==> src/rtl/sram_arb_pkg.sv <==
// rtl/sram_arb_pkg.sv - shared state encoding and SRAM geometry for the SRAM arbiter
package sram_arb_pkg;

  typedef enum logic [1:0] {
    ACTIVE = 2'd0,
    SLEEP  = 2'd1,
    WAKE   = 2'd2
  } arb_state_e;

  localparam int SRAM_AW = 8;
  localparam int SRAM_DW = 256;

endpackage

==> src/rtl/rr_arbiter.sv <==
// rtl/rr_arbiter.sv - round-robin one-hot grant with a last-granted pointer
module rr_arbiter #(
  parameter int N = 2
) (
  input  logic         clock,
  input  logic         resetn,
  input  logic [N-1:0] req,
  input  logic         update_en,
  output logic [N-1:0] grant
);

  localparam int PW = (N > 1) ? $clog2(N) : 1;

  logic [PW-1:0] ptr_q;
  logic [PW-1:0] cand;
  logic [PW-1:0] gnt_idx;
  logic          found;

  // Walk the ports starting just after the last winner, wrapping at N-1.
  always_comb begin
    grant   = '0;
    found   = 1'b0;
    gnt_idx = '0;
    cand    = ptr_q;
    for (int k = 0; k < N; k++) begin
      cand = (cand == PW'(N - 1)) ? '0 : cand + 1'b1;
      if (!found && req[cand]) begin
        found       = 1'b1;
        grant[cand] = 1'b1;
        gnt_idx     = cand;
      end
    end
  end

  always_ff @(posedge clock) begin
    if (!resetn) begin
      ptr_q <= PW'(N - 1);
    end else if (update_en && found) begin
      ptr_q <= gnt_idx;
    end
  end

endmodule

==> src/rtl/sram_1rw_arbiter.sv <==
// rtl/sram_1rw_arbiter.sv - shares one 1RW SRAM macro between ports with idle low-voltage control
module sram_1rw_arbiter
  import sram_arb_pkg::*;
#(
  parameter int NPORTS      = 2,
  parameter int IDLE_CYCLES = 64,
  parameter int WAKE_CYCLES = 4
) (
  input  logic                      clock,
  input  logic                      resetn,
  input  logic [NPORTS-1:0]         req_valid,
  output logic [NPORTS-1:0]         req_ready,
  input  logic [NPORTS-1:0]         req_write,
  input  logic [NPORTS*SRAM_AW-1:0] req_addr,
  input  logic [NPORTS*SRAM_DW-1:0] req_wdata,
  output logic [NPORTS-1:0]         rsp_valid,
  output logic [SRAM_DW-1:0]        rsp_rdata,
  output logic                      sram_valid,
  output logic                      sram_write,
  output logic [SRAM_AW-1:0]        sram_addr,
  output logic [SRAM_DW-1:0]        sram_wdata,
  input  logic [SRAM_DW-1:0]        sram_rdata,
  output logic                      sram_volt_sel,
  output logic                      busy
);

  localparam int IW = $clog2(IDLE_CYCLES + 1);
  localparam int WW = $clog2(WAKE_CYCLES + 1);

  arb_state_e        state_q, state_d;
  logic [IW-1:0]     idle_q, idle_d;
  logic [WW-1:0]     wake_q, wake_d;
  logic [NPORTS-1:0] arb_req;
  logic [NPORTS-1:0] grant;
  logic [NPORTS-1:0] rsp_pend_q;
  logic              any_valid;

  assign any_valid = |req_valid;
  assign arb_req   = (resetn && state_q == ACTIVE) ? req_valid : '0;

  rr_arbiter #(.N(NPORTS)) u_rr (
    .clock    (clock),
    .resetn   (resetn),
    .req      (arb_req),
    .update_en(resetn),
    .grant    (grant)
  );

  assign req_ready = grant;

  always_comb begin
    sram_valid = |grant;
    sram_write = 1'b0;
    sram_addr  = '0;
    sram_wdata = '0;
    for (int i = 0; i < NPORTS; i++) begin
      if (grant[i]) begin
        sram_write = req_write[i];
        sram_addr  = req_addr[i*SRAM_AW +: SRAM_AW];
        sram_wdata = req_wdata[i*SRAM_DW +: SRAM_DW];
      end
    end
  end

  // The macro returns read data one cycle after the access; the pending flag tracks the owner.
  always_ff @(posedge clock) begin
    if (!resetn) begin
      rsp_pend_q <= '0;
    end else begin
      rsp_pend_q <= grant & ~req_write;
    end
  end

  assign rsp_valid = resetn ? rsp_pend_q : '0;
  assign rsp_rdata = sram_rdata;

  always_comb begin
    state_d = state_q;
    idle_d  = idle_q;
    wake_d  = wake_q;
    case (state_q)
      ACTIVE: begin
        if (any_valid) begin
          idle_d = '0;
        end else if (idle_q == IW'(IDLE_CYCLES - 1)) begin
          state_d = SLEEP;
          idle_d  = '0;
        end else begin
          idle_d = idle_q + 1'b1;
        end
      end
      SLEEP: begin
        wake_d = '0;
        if (any_valid) begin
          state_d = WAKE;
        end
      end
      WAKE: begin
        if (wake_q == WW'(WAKE_CYCLES - 1)) begin
          state_d = ACTIVE;
          wake_d  = '0;
          idle_d  = '0;
        end else begin
          wake_d = wake_q + 1'b1;
        end
      end
      default: begin
        state_d = ACTIVE;
        idle_d  = '0;
        wake_d  = '0;
      end
    endcase
  end

  always_ff @(posedge clock) begin
    if (!resetn) begin
      state_q <= ACTIVE;
      idle_q  <= '0;
      wake_q  <= '0;
    end else begin
      state_q <= state_d;
      idle_q  <= idle_d;
      wake_q  <= wake_d;
    end
  end

  assign sram_volt_sel = resetn && (state_q == SLEEP);
  assign busy          = !resetn || !((state_q == SLEEP) && !any_valid);

endmodule

==> config.mk <==
export PLATFORM = asap7
export DESIGN_NAME = sram_1rw_arbiter
export DESIGN_NICKNAME = d
export VERILOG_FILES = /design/src/rtl/sram_arb_pkg.sv /design/src/rtl/rr_arbiter.sv /design/src/rtl/sram_1rw_arbiter.sv
export SDC_FILE = /design/constraint.sdc
export NUM_CORES = 1
export LEC_CHECK = 0
export ABC_CLOCK_PERIOD_IN_PS = 245
export BUFFER_PORTS_ARGS = -buffer_cell BUFx2_ASAP7_75t_R
export CORE_AREA = 1 1 43.8 44
export CORNER = TC
export CTS_BUF_LIST = BUFx16f_ASAP7_75t_R
export DETAILED_ROUTE_END_ITERATION = 10
export DIE_AREA = 0 0 44.8 45
export SYNTH_ARGS = -nofsm -noshare
export SYNTH_HDL_FRONTEND = slang
export SYNTH_SLANG_ARGS = --single-unit
==> constraint.sdc <==
# times in ps, capacitances in fF
create_clock -name clock -period 245 [get_ports clock]
set_input_delay 36.75 -clock clock [delete_from_list [all_inputs] [get_ports clock]]
set_output_delay 36.75 -clock clock [all_outputs]
set_load 2 [all_outputs]
==> impl_summary.log, run 1 <==
INFO  metric worstRegToRegCells = 7
INFO  metric clock-skew-final = 1.29 ps
INFO  metric hold_path.startpoint = req_write[0]
INFO  metric violations_in_the_final_reports = setup timing
INFO  metric rows = 158
INFO  metric finalMaxSlewViolations = 0
INFO  metric critical_path.endpoint_type = output port
INFO  metric maxCapViolations = 0
INFO  metric reg2reg_slack = -9 ps
INFO  metric report.final.hold_viol_count = 0
INFO  metric detailed_route_wl = 15.6 mm
INFO  metric detailed_place_hpwl = 14.4 mm
INFO  metric final_critical_path_setup_slack = -127 ps
INFO  metric clock_sinks = 15
INFO  metric syn-instance-count = 670
INFO  metric yosysSeqAreaShare = 5.91%
INFO  metric antenna_cells = 0
INFO  metric critical_path_class = flop to output port
INFO  metric cp_slowest_stage_delay = 56 ps
INFO  metric finish.instance_area = 145 µm²
INFO  metric post_drt_wl_per_cell = 9.54 µm
INFO  metric cts.reportedPaths.clkPinSlew = 9 ps
INFO  metric crit_path_cell_trace = AND3x4, OA211x2, BUFx6f, BUFx12f, BUFx6f, BUFx12f, AO22x2, BUFx2
INFO  metric crit-reg2reg-capture = rsp_pend_q[0]$_SDFF_PN0_
INFO  metric max-vdd-ir-drop = 4.38 mV
INFO  metric maximum_number_of_pins_on_one_net_before_global_route_repair = 61
INFO  metric relSlewSlack = 77.3%
INFO  metric initial_utilization = 4.06%
INFO  metric post_synth_main_area_contributors = AO22x2_ASAP7_75t_R (45%), BUFx2_ASAP7_75t_R (26%), AO22x1_ASAP7_75t_R (6.2%)
INFO  metric number_of_warnings_issued_by_yosys = 1
INFO  metric crit_path_top_delay_cell = DFFHQNx1_ASAP7_75t_R
INFO  metric grt_setup_unrepaired = yes
INFO  metric worstMarginPinSlew = 72.6 ps
INFO  metric dieArea = 0.00202 mm²
INFO  metric achievable-frequency = 2690 MHz
INFO  metric layout.cells.non_filler = 1636
INFO  metric floorplan.io_pins = 1318
INFO  metric synth-seq-cells = 15
INFO  metric final_nets = 2031
INFO  metric cts_buffers = 3
INFO  metric drt_drc = 0
INFO  metric static_leakage = 0.162 µW
INFO  metric hold_end = rsp_pend_q[0]$_SDFF_PN0_
INFO  metric arrival = 335 ps
INFO  metric cp_num_cells = 8
INFO  metric numPortBuffers = 805
INFO  metric type_of_the_tightest_min_delay_check = input pin to flop
INFO  metric cpLargestDelayFamily = buffers and inverters
INFO  metric clk_root_buffer_cell = BUFx16f_ASAP7_75t_R
INFO  metric timing.hold.worst_path_depth = 3
INFO  metric post-route-min-period = 372 ps
INFO  metric cts_tree = done
INFO  metric start_kind = flop
INFO  metric timing.critical_path.required = 208 ps
INFO  metric synthDistinctLibCells = 25
INFO  metric drt-initial-drc-count = 180
INFO  metric firstDrtPassIters = 4
INFO  metric p_per_area = 6390 mW/mm²
INFO  metric syn-num-nets = 1460
INFO  metric die_w = 44.8 µm
INFO  metric post-synth-top-area-fraction = 45.3%
INFO  metric track_usage = 8.58%
INFO  metric wire_length_of_the_first_global_routing_pass = 17.3 mm
INFO  metric cell_count_post_placement = 1576
INFO  metric final_min_period_over_clock_period = 152%
INFO  metric antenna_violating_nets_post_route = 0
INFO  metric htree_num_levels = 1
INFO  metric finish.utilization = 7.93%
INFO  metric die-height = 45 µm
INFO  metric placeableCoreArea = 0.00182 mm²
INFO  metric vias = 11715
INFO  metric first_global_vias = 10160
INFO  metric clk_path_buf_depth = 2
INFO  metric hold_buffers = 0
INFO  metric vias_per_cell = 7.16
INFO  metric grt_remaining_overflow = 0
INFO  metric timing.critical_path.buf_inv = 5
INFO  metric synthesis.area_per_instance = 0.110 µm²
INFO  metric tns = -30255 ps
INFO  metric synth_area_leader_cell = AO22x2_ASAP7_75t_R
INFO  metric timing.final.setup_violations = 268
INFO  metric syn-cell-area = 74.0 µm²
INFO  metric timing.rr.start = state_q[1]$_SDFFE_PN0P_
INFO  metric outcome = complete, but fails checks
INFO  metric timing.critical_path.fanout_max = 7
INFO  metric area.growth.synth_to_final = 95.6%
INFO  metric insertion_delay = 36 ps
INFO  metric final_layout_size_suffix_gt1_share = 93.3%
INFO  metric gp_routability_congestion = 0.721
INFO  metric dpl-instance-area = 122 µm²
sequential cells by signal (all words and copies together) (netlist names):
| signal | count |
|---|---|
| wake_q | 3 |
| rsp_pend_q | 2 |
| u_rr.ptr_q | 1 |
| state_q | 2 |
| idle_q | 7 |
placed cells by master, fill, tap and decap left out:
cell                  count
OR4x1_ASAP7_75t_R         2
BUFx3_ASAP7_75t_R        46
BUFx16f_ASAP7_75t_R       9
BUFx24_ASAP7_75t_R        2
AND5x1_ASAP7_75t_R        1
BUFx6f_ASAP7_75t_R      126
OR3x1_ASAP7_75t_R         3
BUFx4_ASAP7_75t_R         1
AND3x1_ASAP7_75t_R        4
NOR2x1_ASAP7_75t_R        2
OAI21x1_ASAP7_75t_R       4
BUFx12f_ASAP7_75t_R      31
AND3x4_ASAP7_75t_R        1
OR2x2_ASAP7_75t_R         2
OA211x2_ASAP7_75t_R       3
BUFx4f_ASAP7_75t_R       12
NOR3x1_ASAP7_75t_R        1
DFFHQNx1_ASAP7_75t_R     15
AND2x2_ASAP7_75t_R        9
AO21x1_ASAP7_75t_R        8
INVx1_ASAP7_75t_R        18
OA21x2_ASAP7_75t_R        4
AO22x2_ASAP7_75t_R      247
AND4x1_ASAP7_75t_R        5
BUFx10_ASAP7_75t_R        2
NAND2x1_ASAP7_75t_R       2
XOR2x2_ASAP7_75t_R        2
AO22x1_ASAP7_75t_R       18
BUFx2_ASAP7_75t_R       660
synthesized netlist by cell type:
| cell type | instances |
|---|---|
| AND2x2_ASAP7_75t_R | 9 |
| AO22x2_ASAP7_75t_R | 230 |
| OR2x2_ASAP7_75t_R | 2 |
| INVx1_ASAP7_75t_R | 17 |
| AO22x1_ASAP7_75t_R | 35 |
| AO21x1_ASAP7_75t_R | 8 |
| NAND2x1_ASAP7_75t_R | 2 |
| OA21x2_ASAP7_75t_R | 4 |
| BUFx4f_ASAP7_75t_R | 24 |
| AND3x2_ASAP7_75t_R | 1 |
| BUFx6f_ASAP7_75t_R | 5 |
| AND4x1_ASAP7_75t_R | 5 |
| DFFHQNx1_ASAP7_75t_R | 15 |
| BUFx3_ASAP7_75t_R | 25 |
| BUFx2_ASAP7_75t_R | 264 |
| AND5x1_ASAP7_75t_R | 1 |
| XOR2x2_ASAP7_75t_R | 2 |
| OA211x2_ASAP7_75t_R | 3 |
| OR4x1_ASAP7_75t_R | 2 |
| OR3x1_ASAP7_75t_R | 3 |
| BUFx12f_ASAP7_75t_R | 2 |
| AND3x1_ASAP7_75t_R | 4 |
| OAI21x1_ASAP7_75t_R | 4 |
| NOR3x1_ASAP7_75t_R | 1 |
| NOR2x1_ASAP7_75t_R | 2 |
cell type report:
cell class | instances | area [µm²]
clock buffer | 3 | 0.962
clock inverter | 1 | 0.0437
fill | 6694 | 1680
inverter | 17 | 0.744
multi-input combinational | 318 | 43.7
sequential | 15 | 4.37
tap | 396 | 11.5
timing repair buffer | 886 | 83.4
metrics by stage:
step | worst slack, ps | hold slack (ps) | power, µW
final | -127 | 36.6 | 925
after global routing | -143 | 39.9 | 970
after CTS | -119 | 38.5 | 835
after detailed placement | -109 | 65.3 | 692
after global placement | -109 | 67.4 | 700
after floorplan | -3.73 | 48.1 | 395
power breakdown:
| group | leakage (µW) | internal (µW) | switching [µW] |
|---|---|---|---|
| clock network | 0.00156 | 85.3 | 31.6 |
| logic | 0.157 | 387 | 346 |
| registers | 0.00330 | 74.6 | 0.490 |
| total | 0.162 | 547 | 378 |
tightest hold or removal path, stage by stage:
cell and delay, ps:
BUFx2_ASAP7_75t_R 17, INVx1_ASAP7_75t_R 7, AND2x2_ASAP7_75t_R 21
how the worst max path moves through the flow:
stage	from	end	slack, ps
floorplan	state_q[0]$_SDFFE_PN0P_	sram_wdata[224]	-4
global placement	resetn	sram_wdata[16]	-109
detailed placement	resetn	sram_wdata[78]	-109
CTS	state_q[1]$_SDFFE_PN0P_	sram_wdata[78]	-119
global route	state_q[1]$_SDFFE_PN0P_	sram_wdata[121]	-143
finish	state_q[1]$_SDFFE_PN0P_	sram_wdata[121]	-127
layer usage:
metal | vias to the layer above | global-route usage [%] | wire [µm]
M7 | - | 0.0605 | 14
M6 | 16 | 1.40 | 269
M5 | 122 | 7.72 | 2510
M4 | 848 | 11.8 | 4070
M3 | 1552 | 12.0 | 4910
M2 | 5787 | 11.8 | 3850
M1 | 3390 | - | -
kinds of logic after synthesis:
kind of cell / after synthesis / synth area share, %
buf+inv: 337 / 35.4
flops: 15 / 5.91
simple gates: 32 / 4.08
compound gates: 284 / 54.1
xor+xnor: 2 / 0.433
what timing repair did:
action	4_1_cts	5_1_grt
setup buffers	10	16
resized for setup	68	361
pin swaps	64	75
setup endpoints to repair	267	268
cloned	5	27
endpoints found under the hold margin	0	0
(Power assumes the default switching activity.)
==> run 2: changes to the inputs <==
SETUP_SLACK_MARGIN = 2.0   (was default)
==> run 2 against run 1 <==
  * The flow still finishes with violations (setup timing)
  * Wire length is 3.9% higher
  * Die area is the same
  * Worst setup slack improved by 8.2 ps
  * Power up 2.0%
==> impl_summary.log, run 2 (same netlist as run 1, synthesis figures left out) <==
INFO  metric antenna_cells = 0
INFO  metric maximum_number_of_pins_on_one_net_before_global_route_repair = 45
INFO  metric timing.final.setup_violations = 270
INFO  metric relSlewSlack = 82.0%
INFO  metric most_frequent_standard_cell_in_the_layout_excluding_fill_and_tap_cells = BUFx2_ASAP7_75t_R
INFO  metric power.share.switching = 40.9%
INFO  metric worstRegToRegCells = 6
INFO  metric pwr-share-seq = 8.0%
INFO  metric htree_num_levels = 1
INFO  metric detailed_place_hpwl = 15.0 mm
INFO  metric wire_length_of_the_first_global_routing_pass = 18.0 mm
INFO  metric dpl-instance-area = 122 µm²
INFO  metric timing.critical_path.required = 208 ps
INFO  metric initial_utilization = 4.06%
INFO  metric vias_per_cell = 7.14
INFO  metric hold_end = rsp_pend_q[0]$_SDFF_PN0_
INFO  metric timing.hold.worst_path_depth = 3
INFO  metric total_switching_power = 386 µW
INFO  metric max_reg_flops = 7
INFO  metric numPortBuffers = 805
INFO  metric cts_tree = done
INFO  metric timing.rr.start = state_q[0]$_SDFFE_PN0P_
INFO  metric track_usage = 9.04%
INFO  metric gp_routability_congestion = 0.653
INFO  metric report.final.hold_viol_count = 0
INFO  metric cts.reportedPaths.clkPinSlew = 10 ps
INFO  metric whs = 33.6 ps
INFO  metric firstDrtPassIters = 4
INFO  metric arrival = 327 ps
INFO  metric dieArea = 0.00202 mm²
INFO  metric comb_power_share = 79.6%
INFO  metric start_kind = flop
INFO  metric critical_path.endpoint_type = output port
INFO  metric grt_remaining_overflow = 0
INFO  metric first_global_vias = 10234
INFO  metric detailed_route_wl = 16.2 mm
INFO  metric maxCapViolations = 0
INFO  metric largest_register = idle_q
INFO  metric outcome = complete, but fails checks
INFO  metric type_of_the_tightest_min_delay_check = input pin to flop
INFO  metric critical_path_class = flop to output port
INFO  metric clock_sinks = 15
INFO  metric clk_path_buf_depth = 2
INFO  metric post-route-min-period = 364 ps
INFO  metric drt-initial-drc-count = 118
INFO  metric vias = 11637
INFO  metric die_w = 44.8 µm
INFO  metric violations_in_the_final_reports = setup timing
INFO  metric floorplan.io_pins = 1318
INFO  metric rows = 158
INFO  metric p_per_area = 6430 mW/mm²
INFO  metric hold_path.startpoint = req_write[0]
INFO  metric drt_drc = 0
INFO  metric antenna_violating_nets_post_route = 0
INFO  metric final_layout_size_suffix_gt1_share = 93.3%
INFO  metric grt_setup_unrepaired = yes
INFO  metric placeableCoreArea = 0.00182 mm²
INFO  metric cts_buffers = 3
INFO  metric die-height = 45 µm
INFO  metric clk_root_buffer_cell = BUFx16f_ASAP7_75t_R
INFO  metric insertion_delay = 36 ps
INFO  metric filler_cell_count = 6684
INFO  metric most_frequent_cells_in_the_layout = BUFx2_ASAP7_75t_R (639), AO22x2_ASAP7_75t_R (247), BUFx6f_ASAP7_75t_R (121), BUFx3_ASAP7_75t_R (38), BUFx4f_ASAP7_75t_R (33)
INFO  metric clock-skew-final = 1.59 ps
INFO  metric power.share.clock = 12.4%
INFO  metric cellInternalPower = 557 µW
INFO  metric static_leakage = 0.167 µW
INFO  metric worstMarginPinSlew = 57.5 ps
INFO  metric biggestRegsByFlops = idle_q x7, wake_q x3
INFO  metric crit-reg2reg-capture = rsp_pend_q[0]$_SDFF_PN0_
INFO  metric max-vdd-ir-drop = 3.48 mV
INFO  metric post_drt_wl_per_cell = 9.95 µm
INFO  metric final_critical_path_setup_slack = -119 ps
INFO  metric final_nets = 2025
INFO  metric finalMaxSlewViolations = 0
INFO  metric reg2reg_slack = -2 ps
INFO  metric final_min_period_over_clock_period = 148%
INFO  metric finish.instance_area = 147 µm²
INFO  metric timing.critical_path.fanout_max = 7
INFO  metric achievable-frequency = 2750 MHz
INFO  metric area.growth.synth_to_final = 98.3%
## run 2: changes by cell type in the layout (fill, tap and decap cells not counted), sizes merged
cell / change
BUF: -6
## run 2: routing by layer
metal	global-route usage (%)	wire length, µm
M2	10.8	3440
M3	14.1	5790
M4	13.2	4430
M5	7.32	2340
M6	1.14	211
M7	0.0138	7
## run 2: worst max path at each step
stage                       startpoint               to  slack [ps]  cells past startpoint
2_1_floorplan  state_q[0]$_SDFFE_PN0P_  sram_wdata[100]          -3                      6
3_3_place_gp   state_q[1]$_SDFFE_PN0P_  sram_wdata[109]        -123                      6
3_5_place_dp                    resetn  sram_wdata[178]        -122                      7
4_1_cts        state_q[1]$_SDFFE_PN0P_   sram_wdata[28]        -123                      7
5_1_grt        state_q[1]$_SDFFE_PN0P_  sram_wdata[109]        -135                      7
6_report       state_q[1]$_SDFFE_PN0P_  sram_wdata[119]        -119                      7
## run 2: power by group through the flow
stage	sequential (µW)	combinational [µW]	clock, µW
after floorplan	76.6	322	0
final	75.1	751	117
after CTS	75.1	707	116
after global placement	76.6	624	0
after global routing	75.1	787	119
after detailed placement	76.5	617	0
## run 2: area by class of cell
cell class	instances	area (µm²)	share of cell area [%]
repair buffers	880	85.4	58.2
multi-input cells	318	43.7	29.8
well taps	396	11.5	7.87
flip-flops and latches	15	4.37	2.98
clock buffers	3	0.962	0.656
inverters	17	0.744	0.507
clock inverters	1	0.0437	0.0298
## run 2: critical path: stages (launching register included)
cell and delay (ps):
DFFHQNx1_ASAP7_75t_R 54, AND3x4_ASAP7_75t_R 34, OA211x2_ASAP7_75t_R 41, BUFx6f_ASAP7_75t_R 23, BUFx24_ASAP7_75t_R 27, BUFx4f_ASAP7_75t_R 32
AO22x2_ASAP7_75t_R 35, BUFx2_ASAP7_75t_R 28
## run 2: per-stage QoR
stage / TNS, ps / power (µW) / setup slack (ps) / instances / utilization [%]
2_1_floorplan: -582 / 399 / -2.91 / 670 / -
3_3_place_gp: -24643 / 700 / -123 / 1571 / 6.70
3_5_place_dp: -24339 / 693 / -122 / 1571 / 6.70
4_1_cts: -30334 / 898 / -123 / 1611 / 7.49
5_1_grt: -33470 / 981 / -135 / 1630 / 8.04
6_report: -29416 / 943 / -119 / 1630 / 8.04
## run 2: what timing repair did
action	CTS	global route
gates resized for setup	243	227
cloned	18	14
pin swaps	63	31
hold buffers	0	0
setup buffers	19	6
setup endpoints to repair	268	275
==> run 3: changes to the inputs <==
MAX_ROUTING_LAYER = M5   (was default)
==> run 3 against run 2 <==
  * The run still ends with setup timing unresolved
  * Worst hold slack improved by 0.62 ps
  * Worst setup slack got worse by 4.7 ps
  * Global-route usage increased by 2.5 points
  * Clock power about the same
  * Wire length decreased by 0.30%
  * Non-clock buffer count increased by 21
  * Via count decreased by 1.1%
  * Cell count increased by 1.3%
  * Critical path depth unchanged
  * Sequential cell count unchanged
  * Critical endpoint is now sram_wdata[76]
  * Highest routed layer is now M5
==> impl_summary.log, run 3 (same netlist as run 1, synthesis figures left out) <==
INFO  metric outcome = complete, but fails checks
INFO  metric violations_in_the_final_reports = setup timing
INFO  metric die-height = 45 µm
INFO  metric critical_path.endpoint_type = output port
INFO  metric achievable-frequency = 2710 MHz
INFO  metric grt_setup_unrepaired = yes
INFO  metric routed_length_on_m2 = 3.76 mm
INFO  metric drt_drc = 0
INFO  metric wl_m3 = 5.82 mm
INFO  metric cp_slowest_stage_delay = 54 ps
INFO  metric clk_root_buffer_cell = BUFx16f_ASAP7_75t_R
INFO  metric cts_tree = done
INFO  metric post-route-min-period = 368 ps
INFO  metric worstMarginPinSlew = 52.1 ps
INFO  metric place_ws = -127 ps
INFO  metric vias = 11505
INFO  metric initial_utilization = 4.06%
INFO  metric timing.critical_path.buf_inv = 4
INFO  metric crit_path_cell_trace = AND3x4, OA211x2, BUFx24, BUFx6f, BUFx12f, AO22x2, BUFx2
INFO  metric most_frequent_standard_cell_in_the_layout_excluding_fill_and_tap_cells = BUFx2_ASAP7_75t_R
INFO  metric rows = 158
INFO  metric final_layout_size_suffix_gt1_share = 93.5%
INFO  metric timing.final.setup_violations = 267
INFO  metric first_global_vias = 10362
INFO  metric timing.critical_path.fanout_max = 5
INFO  metric tns = -29620 ps
INFO  metric largest_register = idle_q
INFO  metric clock-skew-final = 1.31 ps
INFO  metric finish.utilization = 8.29%
INFO  metric numPortBuffers = 805
INFO  metric crit_path_top_delay_cell = DFFHQNx1_ASAP7_75t_R
INFO  metric filler_cell_count = 6716
INFO  metric report.final.hold_viol_count = 0
INFO  metric dieArea = 0.00202 mm²
INFO  metric wire_length_of_the_first_global_routing_pass = 17.8 mm
INFO  metric cts.reportedPaths.clkPinSlew = 9 ps
INFO  metric final_critical_path_setup_slack = -123 ps
INFO  metric clock_sinks = 15
INFO  metric type_of_the_tightest_min_delay_check = input pin to flop
INFO  metric most_frequent_cells_in_the_layout = BUFx2_ASAP7_75t_R (641), AO22x2_ASAP7_75t_R (249), BUFx6f_ASAP7_75t_R (142), BUFx3_ASAP7_75t_R (44), BUFx12f_ASAP7_75t_R (40)
INFO  metric insertion_delay = 36 ps
INFO  metric start_kind = flop
INFO  metric final_nets = 2046
INFO  metric critical_path_class = flop to output port
INFO  metric m4_wirelength = 4.24 mm
INFO  metric detailed_route_wl = 16.2 mm
INFO  metric final_min_period_over_clock_period = 150%
INFO  metric relSlewSlack = 83.7%
INFO  metric gp_routability_congestion = 0.742
INFO  metric post_drt_wl_per_cell = 9.79 µm
INFO  metric biggestRegsByFlops = idle_q x7, wake_q x3
INFO  metric maxUsedRoutingLayer = M5
INFO  metric arrival = 332 ps
INFO  metric antenna_cells = 0
INFO  metric cts_buffers = 3
INFO  metric htree_num_levels = 1
INFO  metric vias_per_cell = 6.97
INFO  metric drt-initial-drc-count = 125
INFO  metric maximum_number_of_pins_on_one_net_before_global_route_repair = 45
INFO  metric cpLargestDelayFamily = buffers and inverters
INFO  metric clk_path_buf_depth = 2
INFO  metric area.growth.synth_to_final = 104%
INFO  metric static_leakage = 0.176 µW
INFO  metric placeableCoreArea = 0.00182 mm²
INFO  metric maxCapViolations = 0
INFO  metric max-vdd-ir-drop = 2.46 mV
INFO  metric firstDrtPassIters = 4
INFO  metric finalMaxSlewViolations = 0
INFO  metric die_w = 44.8 µm
INFO  metric grt_remaining_overflow = 0
INFO  metric track_usage = 11.6%
INFO  metric antenna_violating_nets_post_route = 0
INFO  metric max_reg_flops = 7
INFO  metric detailed_place_hpwl = 14.7 mm
INFO  metric p_per_area = 6360 mW/mm²
INFO  metric timing.critical_path.required = 208 ps
INFO  metric floorplan.io_pins = 1318
==> run 3: worst reg2reg max path: stages (launching register included) <==
cell and delay, ps:
DFFHQNx1_ASAP7_75t_R 54, AND3x4_ASAP7_75t_R 33, OA211x2_ASAP7_75t_R 46, BUFx12f_ASAP7_75t_R 24, BUFx4_ASAP7_75t_R 48, AND2x2_ASAP7_75t_R 35
==> run 3: worst paths after layout <==
check | start | end | slack [ps] | cells past startpoint
hold reg to reg | wake_q[2]$_SDFFE_PN0N_ | wake_q[2]$_SDFFE_PN0N_ | 64 | 2
setup / recovery | state_q[1]$_SDFFE_PN0P_ | sram_wdata[76] | -123 | 7
hold / removal | req_write[0] | rsp_pend_q[0]$_SDFF_PN0_ | 34 | 3
setup reg to reg | state_q[1]$_SDFFE_PN0P_ | rsp_pend_q[1]$_SDFF_PN0_ | 2 | 5
==> run 3: layer usage <==
metal	global-route usage (%)	vias up
M2	11.6	5547
M6	-	0
M7	-	-
M3	14.1	1561
M4	12.4	977
M1	-	3420
M5	7.20	0
==> run 3: power by group <==
| part | internal (µW) | total (µW) | switching (µW) |
|---|---|---|---|
| clock | 85.3 | 118 | 32.4 |
| combinational | 417 | 769 | 351 |
| sequential | 74.6 | 75.1 | 0.461 |
==> run 3: layout make-up <==
cell class | instances | area (µm²) | area share (%)
Sequential cell | 15 | 4.37 | 2.89
Tap cell | 396 | 11.5 | 7.64
Clock buffer | 3 | 0.962 | 0.637
Clock inverter | 1 | 0.0437 | 0.0289
Inverter | 17 | 0.744 | 0.492
Timing Repair Buffer | 901 | 89.7 | 59.4
Multi-Input combinational cell | 318 | 43.8 | 29.0
==> run 3: through the flow <==
step	cells	instance area [µm²]	power, µW	hold WS, ps
after floorplan	670	74.8	399	48.1
after global placement	1573	122	692	64.4
after detailed placement	1573	122	688	63.1
after CTS	1612	135	879	37.0
after global routing	1651	151	1000	37.7
final	1651	151	961	34.3
==> run 3: repair_timing <==
item / 4_1_cts / 5_1_grt
hold buffers: 0 / 0
endpoints found under the setup margin: 268 / 271
cloned: 20 / 25
gates resized for setup: 191 / 316
pin swaps: 54 / 76
setup buffers: 15 / 14
endpoints found under the hold margin: 0 / 0
